### src/rtl/hazard_pkg.sv
// Shared types and helpers for the pipeline hazard tracker: forward-select
// encodings, the per-stage entry record and the producer-matching functions.
package hazard_pkg;

  localparam logic [1:0] FWD_RF    = 2'd0;
  localparam logic [1:0] FWD_E     = 2'd1;
  localparam logic [1:0] FWD_M     = 2'd2;
  localparam logic [1:0] FWD_W     = 2'd3;
  localparam logic [1:0] TUSE_NONE = 2'd3;

  typedef struct packed {
    logic       regwrite;
    logic [4:0] wreg;
    logic [1:0] tnew;
    logic [4:0] rs;
    logic [4:0] rt;
  } stage_entry_t;

  localparam stage_entry_t BUBBLE = '0;

  // Register 0 is hard-wired, so a write to it never produces anything.
  function automatic logic produces(stage_entry_t e, logic [4:0] r);
    return e.regwrite && (e.wreg != 5'd0) && (e.wreg == r);
  endfunction

  function automatic logic ready(stage_entry_t e, logic [4:0] r);
    return produces(e, r) && (e.tnew == 2'd0);
  endfunction

  function automatic logic late(stage_entry_t e, logic [4:0] r, logic [1:0] tuse);
    return (tuse != TUSE_NONE) && produces(e, r) && (e.tnew > tuse);
  endfunction

  // Nearest ready producer wins; pass BUBBLE for stages that cannot feed r.
  function automatic logic [1:0] fwd_sel(stage_entry_t e, stage_entry_t m,
                                         stage_entry_t w, logic [4:0] r);
    if (ready(e, r))      return FWD_E;
    else if (ready(m, r)) return FWD_M;
    else if (ready(w, r)) return FWD_W;
    else                  return FWD_RF;
  endfunction

endpackage

### src/rtl/hazard_stage_reg.sv
// One tracked pipeline entry: loads the upstream entry, optionally replaced
// by a bubble, with the result latency decremented or cleared on the way in.
module hazard_stage_reg
  import hazard_pkg::*;
#(
  parameter bit DEC_TNEW = 1'b0,
  parameter bit CLR_TNEW = 1'b0
) (
  input  logic         clk,
  input  logic         reset,
  input  logic         bubble_i,
  input  stage_entry_t d_i,
  output stage_entry_t q_o
);

  stage_entry_t entry_d, entry_q;

  always_comb begin
    // NOTE: full default first, so no path leaves entry_d unassigned (no latch).
    entry_d = d_i;
    if (CLR_TNEW) begin
      entry_d.tnew = 2'd0;
    end else if (DEC_TNEW && (d_i.tnew != 2'd0)) begin
      entry_d.tnew = d_i.tnew - 2'd1;
    end
    if (bubble_i) begin
      entry_d = BUBBLE;
    end
  end

  // NOTE: registered state uses <= so all stages update from pre-edge values.
  always_ff @(posedge clk) begin
    if (reset) begin
      entry_q <= BUBBLE;
    end else begin
      entry_q <= entry_d;
    end
  end

  assign q_o = entry_q;

endmodule

### src/rtl/hazard_tracker.sv
// Stall/forward controller for a 5-stage MIPS-like pipeline tracking E/M/W.
// Forwarding is built only when HAZARD_TRACKER_FWD_EN is defined.
module hazard_tracker
  import hazard_pkg::*;
(
  input  logic        clk,
  input  logic        reset,
  input  logic [4:0]  d_rs,
  input  logic [4:0]  d_rt,
  input  logic [1:0]  d_tuse_rs,
  input  logic [1:0]  d_tuse_rt,
  input  logic        d_regwrite,
  input  logic [4:0]  d_wreg,
  input  logic [1:0]  d_tnew,
  output logic        stall,
  output logic [1:0]  fwd_rs_d,
  output logic [1:0]  fwd_rt_d,
  output logic [1:0]  fwd_rs_e,
  output logic [1:0]  fwd_rt_e,
  output logic [1:0]  fwd_rt_m,
  output logic [31:0] stall_cnt
);

  stage_entry_t d_entry, e_q, m_q, w_q;
  logic [31:0]  stall_cnt_q;
  logic         unused_bits;

  assign d_entry = '{regwrite: d_regwrite, wreg: d_wreg, tnew: d_tnew,
                     rs: d_rs, rt: d_rt};

  hazard_stage_reg #(.DEC_TNEW(1'b0), .CLR_TNEW(1'b0)) u_stage_e (
    .clk(clk), .reset(reset), .bubble_i(stall), .d_i(d_entry), .q_o(e_q)
  );

  hazard_stage_reg #(.DEC_TNEW(1'b1), .CLR_TNEW(1'b0)) u_stage_m (
    .clk(clk), .reset(reset), .bubble_i(1'b0), .d_i(e_q), .q_o(m_q)
  );

  hazard_stage_reg #(.DEC_TNEW(1'b0), .CLR_TNEW(1'b1)) u_stage_w (
    .clk(clk), .reset(reset), .bubble_i(1'b0), .d_i(m_q), .q_o(w_q)
  );

  always_comb begin
    stall    = 1'b0;
    fwd_rs_d = FWD_RF;
    fwd_rt_d = FWD_RF;
    fwd_rs_e = FWD_RF;
    fwd_rt_e = FWD_RF;
    fwd_rt_m = FWD_RF;
`ifdef HAZARD_TRACKER_FWD_EN
    // W results are always forwardable, so only E and M can be too late.
    stall = late(e_q, d_rs, d_tuse_rs) || late(m_q, d_rs, d_tuse_rs) ||
            late(e_q, d_rt, d_tuse_rt) || late(m_q, d_rt, d_tuse_rt);
    fwd_rs_d = fwd_sel(e_q, m_q, w_q, d_rs);
    fwd_rt_d = fwd_sel(e_q, m_q, w_q, d_rt);
    fwd_rs_e = fwd_sel(BUBBLE, m_q, w_q, e_q.rs);
    fwd_rt_e = fwd_sel(BUBBLE, m_q, w_q, e_q.rt);
    fwd_rt_m = fwd_sel(BUBBLE, BUBBLE, w_q, m_q.rt);
`else
    // Without bypass paths, any in-flight writer of a read operand blocks D.
    stall = ((d_tuse_rs != TUSE_NONE) &&
             (produces(e_q, d_rs) || produces(m_q, d_rs) || produces(w_q, d_rs))) ||
            ((d_tuse_rt != TUSE_NONE) &&
             (produces(e_q, d_rt) || produces(m_q, d_rt) || produces(w_q, d_rt)));
`endif
  end

  assign unused_bits = ^{e_q.rs, e_q.rt, e_q.tnew, m_q.rs, m_q.rt, m_q.tnew,
                         w_q.rs, w_q.rt, w_q.tnew};

  always_ff @(posedge clk) begin
    if (reset) begin
      stall_cnt_q <= '0;
    end else if (stall && (stall_cnt_q != '1)) begin
      stall_cnt_q <= stall_cnt_q + 32'd1;
    end
  end

  assign stall_cnt = stall_cnt_q;

endmodule

### config.mk
export PLATFORM = asap7
export DESIGN_NAME = hazard_tracker
export DESIGN_NICKNAME = d
export VERILOG_FILES = /design/src/rtl/hazard_pkg.sv /design/src/rtl/hazard_stage_reg.sv /design/src/rtl/hazard_tracker.sv
export SDC_FILE = /design/constraint.sdc
export NUM_CORES = 1
export LEC_CHECK = 0
export BUFFER_PORTS_ARGS = -buffer_cell BUFx4_ASAP7_75t_R
export CAP_MARGIN = 0
export CORE_ASPECT_RATIO = 0.75
export CORE_MARGIN = 2
export CORE_UTILIZATION = 50
export CORNER = WC
export CTS_CLUSTER_DIAMETER = 25
export CTS_CLUSTER_SIZE = 16
export DETAILED_ROUTE_END_ITERATION = 8
export PLACE_DENSITY = 0.8
export SYNTH_ARGS = -nofsm -noshare
export SYNTH_HDL_FRONTEND = slang
export SYNTH_SLANG_ARGS = --single-unit
### constraint.sdc
# times in ps, capacitances in fF
create_clock -name clk -period 645 [get_ports clk]
set_clock_uncertainty 5 [all_clocks]
set_input_delay 129 -clock clk [delete_from_list [all_inputs] [get_ports clk]]
set_output_delay 129 -clock clk [all_outputs]
set_load 10 [all_outputs]
==> impl_metrics.tcl, run 1 <==
set metrics [dict create \
    arrival_ps 709 \
    synthMostInstantiatedCell "DFFHQNx1" \
    yosys.area.top_type "DFFHQNx1" \
    worstSkewPairLatency_ps 88 \
    grt_pass1_vias 2549 \
    hold_path_class "primary input to flop" \
    pwr-share-seq_pct 59.5 \
    synth_area_sq_um 39.2 \
    r2r-start "stall_cnt[11]$_SDFFE_PP0P_" \
    yosysUniqueCellTypes 26 \
    first_pass_iters 3 \
    cts.htree.levels 2 \
    r2r-end "stall_cnt[24]$_SDFFE_PP0P_" \
    fin_nets 383 \
    cap_violations 0 \
    pwr-share-clk_pct 25.8 \
    cts_inserted_buffers 5 \
    grt_usage_pct 5.83 \
    async_flop_share_pct 0 \
    drt-total-wl_um 781 \
    start_kind "flop" \
    synth_common_cells "50 x DFFHQNx1, 36 x INVx1, 30 x XOR2x2" \
    gp_congestion 0.589 \
    rrSetupSlack_ps 21 \
    rsz0062_at_grt "true" \
    antenna_left 0 \
    switching_share_pct 27.0 \
    crit_required_ps 730 \
    root_buffer "BUFx2" \
    finalHoldViolCount 0 \
    setup_viol 0 \
    tritoncts "done" \
    viasPerCell 6.59 \
    power_frac_comb_pct 14.7 \
    syn_area_per_cell_sq_um 0.129 \
    path_class "flop to flop" \
    synth_seq_area_share_pct 37.2 \
    cts_sinks 50 \
    coreArea_sq_um 74.0 \
    ys_top_cells_by_area "DFFHQNx1 37%, XOR2x2 12%, NOR2x1 6.0%, AO21x1 4.9%, BUFx2 4.3%" \
    place_ws_ps 23.9 \
    fin_cells 414 \
    min_to "u_stage_e.q_o[15]$_SDFF_PP0_" \
    die_area_sq_um 166 \
    drc_errors 0 \
    status "complete, no violations" \
    drive_gt1_share_pct 39.4 \
    period_share_pct 96.8 \
    relSlewSlack_pct 44.4 \
    crit_path_end_kind "flop" \
    worstMarginPinSlew_ps 178 \
    min_path_cells 2 \
    grt_max_degree 24 \
    path_max_fanout 11 \
    diodes 0 \
    ios 67 \
    ys.flop_type "DFFHQNx1" \
    grt_overflow 0 \
    fmax_ghz 1.60 \
    peakVddDrop_mv 1.30 \
    io_buffers 54 \
    synth.top_cell.area_share_pct 37.2 \
    layout_setup_ws_ps 20.9 \
    routedWlPerCell_um 1.89 \
    die_x_um 14.2 \
    cts.reportedPaths.clkPinSlew_ps 73 \
    fin_crit_ps 624 \
    fp.dieH_um 11.7 \
    synth_warnings 1 \
    place_inst 402 \
    p_leak_nw 642 \
    nFillCells 403 \
    whs_ps 60.2 \
    power_per_cell_area_mw_per_mm2 2710 \
    num_rows 27 \
    cts_max_path_buffers 2 \
    initial_utilization_pct 52.9 \
    netlist_instances 303 \
    grt_pass1_wl_mm 1.25 \
    ys_ff_latch 50 \
    worstHoldStart "d_wreg[3]" \
    r2r_cells 8 \
    drv_slew 0 \
    p_sw_uw 33.8 \
    p_int_uw 90.6 \
    hpwl_um 639 \
    detail_route.iter0.violations 77 \
    area_delta_synth_final_pct 17.7 \
    detailroute.via_count 2730 \
]
[cell families after synthesis]
| kind of cell | share of synthesized area [%] |
|---|---|
| other cells | 0.112 |
| simple gates | 22.3 |
| buf+inv | 11.2 |
| compound gates | 16.4 |
| flops | 37.2 |
| xor+xnor | 12.7 |
[metal layers]
layer / track usage (%) / routed length (um) / vias to the layer above
M1: - / - / 1099
M2: 13.3 / 317 / 1426
M3: 10.5 / 344 / 159
M4: 2.52 / 79 / 46
M5: 2.26 / 40 / 0
M6: 0 / 0 / 0
M7: 0 / 0 / -
[worst max path at each step]
stage	startpoint	endpoint	cells past startpoint
floorplan	stall_cnt[8]$_SDFFE_PP0P_	stall_cnt[30]$_SDFFE_PP0P_	10
global placement	stall_cnt[11]$_SDFFE_PP0P_	stall_cnt[24]$_SDFFE_PP0P_	8
detailed placement	stall_cnt[11]$_SDFFE_PP0P_	stall_cnt[24]$_SDFFE_PP0P_	8
CTS	u_stage_e.q_o[13]$_SDFF_PP0_	stall	7
global route	u_stage_e.q_o[15]$_SDFF_PP0_	stall	7
finish	stall_cnt[11]$_SDFFE_PP0P_	stall_cnt[24]$_SDFFE_PP0P_	8
[power groups by stage]
stage / combinational (mW) / sequential [mW] / clock (mW)
after floorplan: 0.0144 / 0.0772 / 0
after global placement: 0.0179 / 0.0774 / 0
after detailed placement: 0.0180 / 0.0774 / 0
after CTS: 0.0180 / 0.0744 / 0.0324
after global routing: 0.0192 / 0.0746 / 0.0350
final: 0.0184 / 0.0744 / 0.0322
[final cells by class]
class                   count  area [sq um]  share of cell area [%]
multi-input cells         184          20.2                    43.8
flip-flops and latches     50          14.6                    31.6
repair buffers             72          7.12                    15.4
inverters                  36          1.57                    3.42
well taps                  54          1.57                    3.42
tie cells                  10         0.437                   0.949
clock buffers               5         0.365                   0.791
clock inverters             3         0.248                   0.538
[critical path: stages, from the launching register on]
cell and delay, ps:
DFFHQNx1 102, OR5x1 86, OR5x1 95, OR5x1 77
OR4x1 72, OAI21x1 45, BUFx3 67, OAI21x1 18
OA211x2 55
[stage by stage]
stage	instance area [sq um]	total power, mW	setup TNS [ps]	util (%)
after CTS	45.6	0.125	0	61.6
final	46.1	0.125	0	62.3
after floorplan	39.6	0.0916	0	-
after global placement	45.0	0.0953	0	60.8
after global routing	46.1	0.129	-0.0946	62.3
after detailed placement	45.0	0.0954	0	60.8
[sequential cells by signal, summed over array words and instances, names as in the netlist]
| name | flops |
|---|---|
| u_stage_m.q_o | 6 |
| stall_cnt | 32 |
| u_stage_e.q_o | 6 |
| u_stage_w.q_o | 6 |
[timing repair]
item | in CTS | in global routing
hold endpoints to repair | 0 | 0
gates resized for setup | 0 | 4
endpoints found under the setup margin | 0 | 12
setup buffers | 0 | 4
hold buffers | 0 | 0
[layout by cell type (no fill, tap or decap), types with 6 or more instances in the layout]
cell type and count:
NOR2x1 26, OR4x1 6, INVx1 36, BUFx4 53
OR2x2 7, AND3x1 19, BUFx2 18, AND5x1 7
OA211x2 11, AO21x1 22, NAND2x1 7, OR3x1 13
OA21x2 8, TIELOx1 10, DFFHQNx1 50, XOR2x2 30
No activity file was read; power rests on OpenSTA's default activity.
==> inputs of run 2 (changes only) <==
--- a/config.mk
+++ b/config.mk
@@ -15,6 +15,7 @@
 export CTS_CLUSTER_SIZE = 16
 export DETAILED_ROUTE_END_ITERATION = 8
 export PLACE_DENSITY = 0.8
+export SETUP_SLACK_MARGIN = 40.0
 export SYNTH_ARGS = -nofsm -noshare
 export SYNTH_HDL_FRONTEND = slang
 export SYNTH_SLANG_ARGS = --single-unit
==> impl_metrics.tcl, run 2 (synthesis gave the netlist of run 1 again) <==
set metrics [dict create \
    status "complete, no violations" \
    finalHoldViolCount 0 \
    fin_nets 395 \
    coreArea_sq_um 74.0 \
    max_stage_delay_ps 116 \
    r2r_cells 8 \
    period_share_pct 93.4 \
    power.total_uw 142 \
    path_max_fanout 4 \
    relSlewSlack_pct 58.6 \
    fp.dieH_um 11.7 \
    hold_path_class "primary input to flop" \
    peakVddDrop_mv 1.33 \
    fin_crit_ps 602 \
    tritoncts "done" \
    die_x_um 14.2 \
    grt_usage_pct 5.70 \
    grt_max_degree 24 \
    grt_pass1_vias 2525 \
    io_buffers 54 \
    crit_chain "XOR2x2, AND5x1, AO22x1, OA21x2, NOR2x2, INVx2, BUFx6f" \
    root_buffer "BUFx2" \
    drc_errors 0 \
    cts.htree.levels 2 \
    cts_max_path_buffers 2 \
    p_leak_nw 673 \
    layout_common_cells "53 x BUFx4, 50 x DFFHQNx1, 35 x INVx1, 30 x XOR2x2, 30 x BUFx2" \
    ios 67 \
    slowest_stage "DFFHQNx1" \
    arrival_ps 468 \
    die_area_sq_um 166 \
    fin_cells 426 \
    first_pass_iters 4 \
    num_rows 27 \
    diodes 0 \
    whs_ps 62.2 \
    setup_viol 0 \
    cp.buffers_inverters 2 \
    cap_violations 0 \
    initial_utilization_pct 52.9 \
    hpwl_um 626 \
    crit_required_ps 511 \
    power_per_cell_area_mw_per_mm2 2970 \
    crit_path_end_kind "output pin" \
    area_delta_synth_final_pct 21.6 \
    drive_gt1_share_pct 41.9 \
    antenna_left 0 \
    cts_sinks 50 \
    hold_buffers 0 \
    cp.depth 7 \
    grt_overflow 0 \
    min_path_cells 2 \
    fin_tns_setup_ps 0 \
    detail_route.iter0.violations 75 \
    viasPerCell 6.47 \
    drv_slew 0 \
    rsz0062_at_grt "true" \
    cts_inserted_buffers 5 \
    worstSkewPairLatency_ps 87 \
    gp_congestion 0.605 \
    place_inst 402 \
    worstMarginPinSlew_ps 133 \
    mostFrequentLayoutCell "BUFx4" \
    grt_pass1_wl_mm 1.23 \
    drt-total-wl_um 790 \
    path_class "flop to output pin" \
    cts.reportedPaths.clkPinSlew_ps 70 \
    start_kind "flop" \
    fmax_ghz 1.66 \
    largest_reg_flops 32 \
    detailroute.via_count 2757 \
    cpLargestDelayFamily "flip-flops" \
    routedWlPerCell_um 1.85 \
]
## run 2: what timing repair did
action | CTS | global route
setup buffers | 6 | 9
cloned | 0 | 1
pin swaps | 4 | 13
gates resized for setup | 5 | 6
setup endpoints to repair | 22 | 15
## run 2: worst paths after layout
check	slack, ps	endpoint	from
min	62	u_stage_e.q_o[16]$_SDFF_PP0_	d_wreg[4]
max reg2reg	51	stall_cnt[0]$_SDFFE_PP0P_	stall_cnt[11]$_SDFFE_PP0P_
max	43	stall	u_stage_e.q_o[15]$_SDFF_PP0_
min reg2reg	77	stall_cnt[20]$_SDFFE_PP0P_	stall_cnt[20]$_SDFFE_PP0P_
## run 2: report_power, final
part / internal [mW] / switching, mW / total [mW]
combinational: 0.00959 / 0.00892 / 0.0190
clock: 0.0245 / 0.0238 / 0.0483
sequential: 0.0729 / 0.00138 / 0.0744
## run 2: worst reg2reg max path: cells and delay by family (launching register included)
family	cells	stage delay, ps
flops	1	95
compound gates	1	44
xor+xnor	1	46
buf+inv	1	39
simple gates	5	346
## run 2: final cells by class
cell class | count | area, sq um
clock inverters | 1 | 0.102
clock buffers | 7 | 1.01
inverters | 36 | 1.59
fillers | 395 | 26.4
repair buffers | 84 | 7.96
flip-flops and latches | 50 | 14.6
tie cells | 10 | 0.437
well taps | 54 | 1.57
multi-input cells | 184 | 20.4
## run 2: metrics by stage
| step | utilization [%] | setup WS (ps) | cell area (sq um) |
|---|---|---|---|
| after global placement | 60.7 | 22.5 | 44.9 |
| final | 64.4 | 42.7 | 47.6 |
| after floorplan | - | 18.6 | 39.8 |
| after CTS | 63.0 | 31.9 | 46.6 |
| after global routing | 64.4 | 24.2 | 47.6 |
| after detailed placement | 60.7 | 21.1 | 44.9 |
## run 2: per-layer routing
metal  up-vias  routed length, um  share of wire (%)  track usage, %
M7           -                  0                  0               0
M1        1123                  -                  -               -
M3         177                335                 42            9.94
M4          44                 95                 12            2.66
M6           0                  0                  0               0
M2        1413                323                 41            13.5
M5           0                 36                4.6            1.84
==> inputs of run 3 (changes only) <==
--- a/config.mk
+++ b/config.mk
@@ -14,7 +14,7 @@
 export CTS_CLUSTER_DIAMETER = 25
 export CTS_CLUSTER_SIZE = 16
 export DETAILED_ROUTE_END_ITERATION = 8
-export PLACE_DENSITY = 0.8
+export PLACE_DENSITY = 0.77
 export SETUP_SLACK_MARGIN = 40.0
 export SYNTH_ARGS = -nofsm -noshare
 export SYNTH_HDL_FRONTEND = slang
==> constraint.sdc (replaced) <==
# times in ps, capacitances in fF
create_clock -name clk -period 710 [get_ports clk]
set_clock_uncertainty 5 [all_clocks]
set_input_delay 142 -clock clk [delete_from_list [all_inputs] [get_ports clk]]
set_output_delay 142 -clock clk [all_outputs]
set_load 10 [all_outputs]
==> impl_metrics.tcl, run 3 (synthesis gave the netlist of run 1 again) <==
set metrics [dict create \
    drt-total-wl_um 796 \
    routedWlPerCell_um 1.97 \
    hpwl_um 613 \
    fmax_ghz 1.50 \
    cts-resized-gates 0 \
    cpMostUsedCell "OR5x1" \
    cts_sinks 50 \
    period_share_pct 94.1 \
    start_kind "flop" \
    die_area_sq_um 166 \
    fin_tns_setup_ps 0 \
    arrival_ps 729 \
    ios 67 \
    cap_violations 0 \
    area_delta_synth_final_pct 16.2 \
    cts_inserted_buffers 5 \
    gp_congestion 0.574 \
    root_buffer "BUFx2" \
    placed_cell_area_sq_um 44.2 \
    viasPerCell 6.73 \
    grt_overflow 0 \
    fin_cells 405 \
    first_pass_iters 2 \
    nFillCells 394 \
    finalHoldViolCount 0 \
    fp.dieH_um 11.7 \
    power_per_cell_area_mw_per_mm2 2690 \
    hold_buffers 0 \
    cts.reportedPaths.clkPinSlew_ps 67 \
    wl_m4_um 91 \
    cts_max_path_buffers 2 \
    num_rows 27 \
    initial_utilization_pct 52.9 \
    hold_path_class "flop to flop" \
    mostFrequentLayoutCell "BUFx4" \
    worstSkewPairLatency_ps 85 \
    dr_wl_m3_um 328 \
    fin_crit_ps 668 \
    place_inst 393 \
    fin_area_sq_um 45.5 \
    drive_gt1_share_pct 37.3 \
    antenna_left 0 \
    fin_nets 374 \
    crit_path_end_kind "flop" \
    cpLargestDelayFamily "simple AND/OR/NAND/NOR gates" \
    diodes 0 \
    status "complete, no violations" \
    p_leak_nw 619 \
    grt_pass1_vias 2424 \
    grt_pass1_wl_mm 1.23 \
    path_max_fanout 17 \
    drc_errors 0 \
    rsz0062_at_grt "true" \
    place_ws_ps 34.0 \
    cp.buffers_inverters 0 \
    finish.utilization_pct 61.5 \
    setup_viol 0 \
    peakVddDrop_mv 1.68 \
    largest_reg_flops 32 \
    worstMarginPinSlew_ps 168 \
    grt_max_degree 24 \
    layout_common_cells "54 x BUFx4, 50 x DFFHQNx1, 36 x INVx1, 30 x XOR2x2, 27 x NOR2x1" \
    max_stage_delay_ps 112 \
    grt_usage_pct 5.72 \
    relSlewSlack_pct 47.6 \
    detail_route.iter0.violations 100 \
    crit_chain "OR5x1, OR5x1, OR5x1, OR4x1, OA21x2, XNOR2x2, AND2x2" \
    path_class "flop to flop" \
    crit_required_ps 771 \
    slowest_stage "DFFHQNx1" \
    layout_setup_ws_ps 42.1 \
    wl_m2_um 341 \
    drv_slew 0 \
    coreArea_sq_um 74.0 \
    cts.htree.levels 2 \
    die_x_um 14.2 \
    io_buffers 54 \
    whs_ps 77.8 \
    power.total_uw 122 \
    tritoncts "done" \
    detailroute.via_count 2725 \
]
run 3: worst paths after layout:
check | startpoint | slack (ps) | depth (start not counted) | end
max | stall_cnt[9]$_SDFFE_PP0P_ | 42 | 7 | stall_cnt[0]$_SDFFE_PP0P_
min | u_stage_m.q_o[17]$_SDFF_PP0_ | 78 | 1 | u_stage_w.q_o[17]$_SDFF_PP0_
max reg2reg | stall_cnt[9]$_SDFFE_PP0P_ | 42 | 7 | stall_cnt[0]$_SDFFE_PP0P_
min reg2reg | u_stage_m.q_o[17]$_SDFF_PP0_ | 78 | 1 | u_stage_w.q_o[17]$_SDFF_PP0_
run 3: layout make-up:
class | count | area [sq um] | area share, %
Sequential cell | 50 | 14.6 | 32.0
Inverter | 36 | 1.57 | 3.46
Clock buffer | 7 | 0.875 | 1.92
Tap cell | 54 | 1.57 | 3.46
Multi-Input combinational cell | 186 | 20.4 | 44.8
Timing Repair Buffer | 61 | 6.02 | 13.2
Clock inverter | 1 | 0.0729 | 0.160
Tie cell | 10 | 0.437 | 0.961
run 3: where the power goes:
group / internal (mW) / switching, mW
sequential: 0.0661 / 0.00134
combinational: 0.00821 / 0.00770
clock: 0.0183 / 0.0200
run 3: repair_timing:
| action | CTS | global route |
|---|---|---|
| setup buffers | 0 | 2 |
| setup endpoints to repair | 10 | 11 |
| cloned | 2 | 0 |
run 3: worst reg2reg max path: cells and delay by family (launching register included):
| family | cells | stage delay, ps |
|---|---|---|
| AND/OR/NAND/NOR | 5 | 396 |
| XOR/XNOR | 1 | 61 |
| AO/OA/AOI/OAI | 1 | 76 |
| flip-flops | 1 | 112 |
run 3: layer usage:
metal	vias up	track usage, %	part of all wire [%]
M2	1418	14.4	43
M1	1085	-	-
M5	0	1.69	4.4
M3	184	9.48	41
M6	0	0	0
M7	-	0	0
M4	38	2.47	11
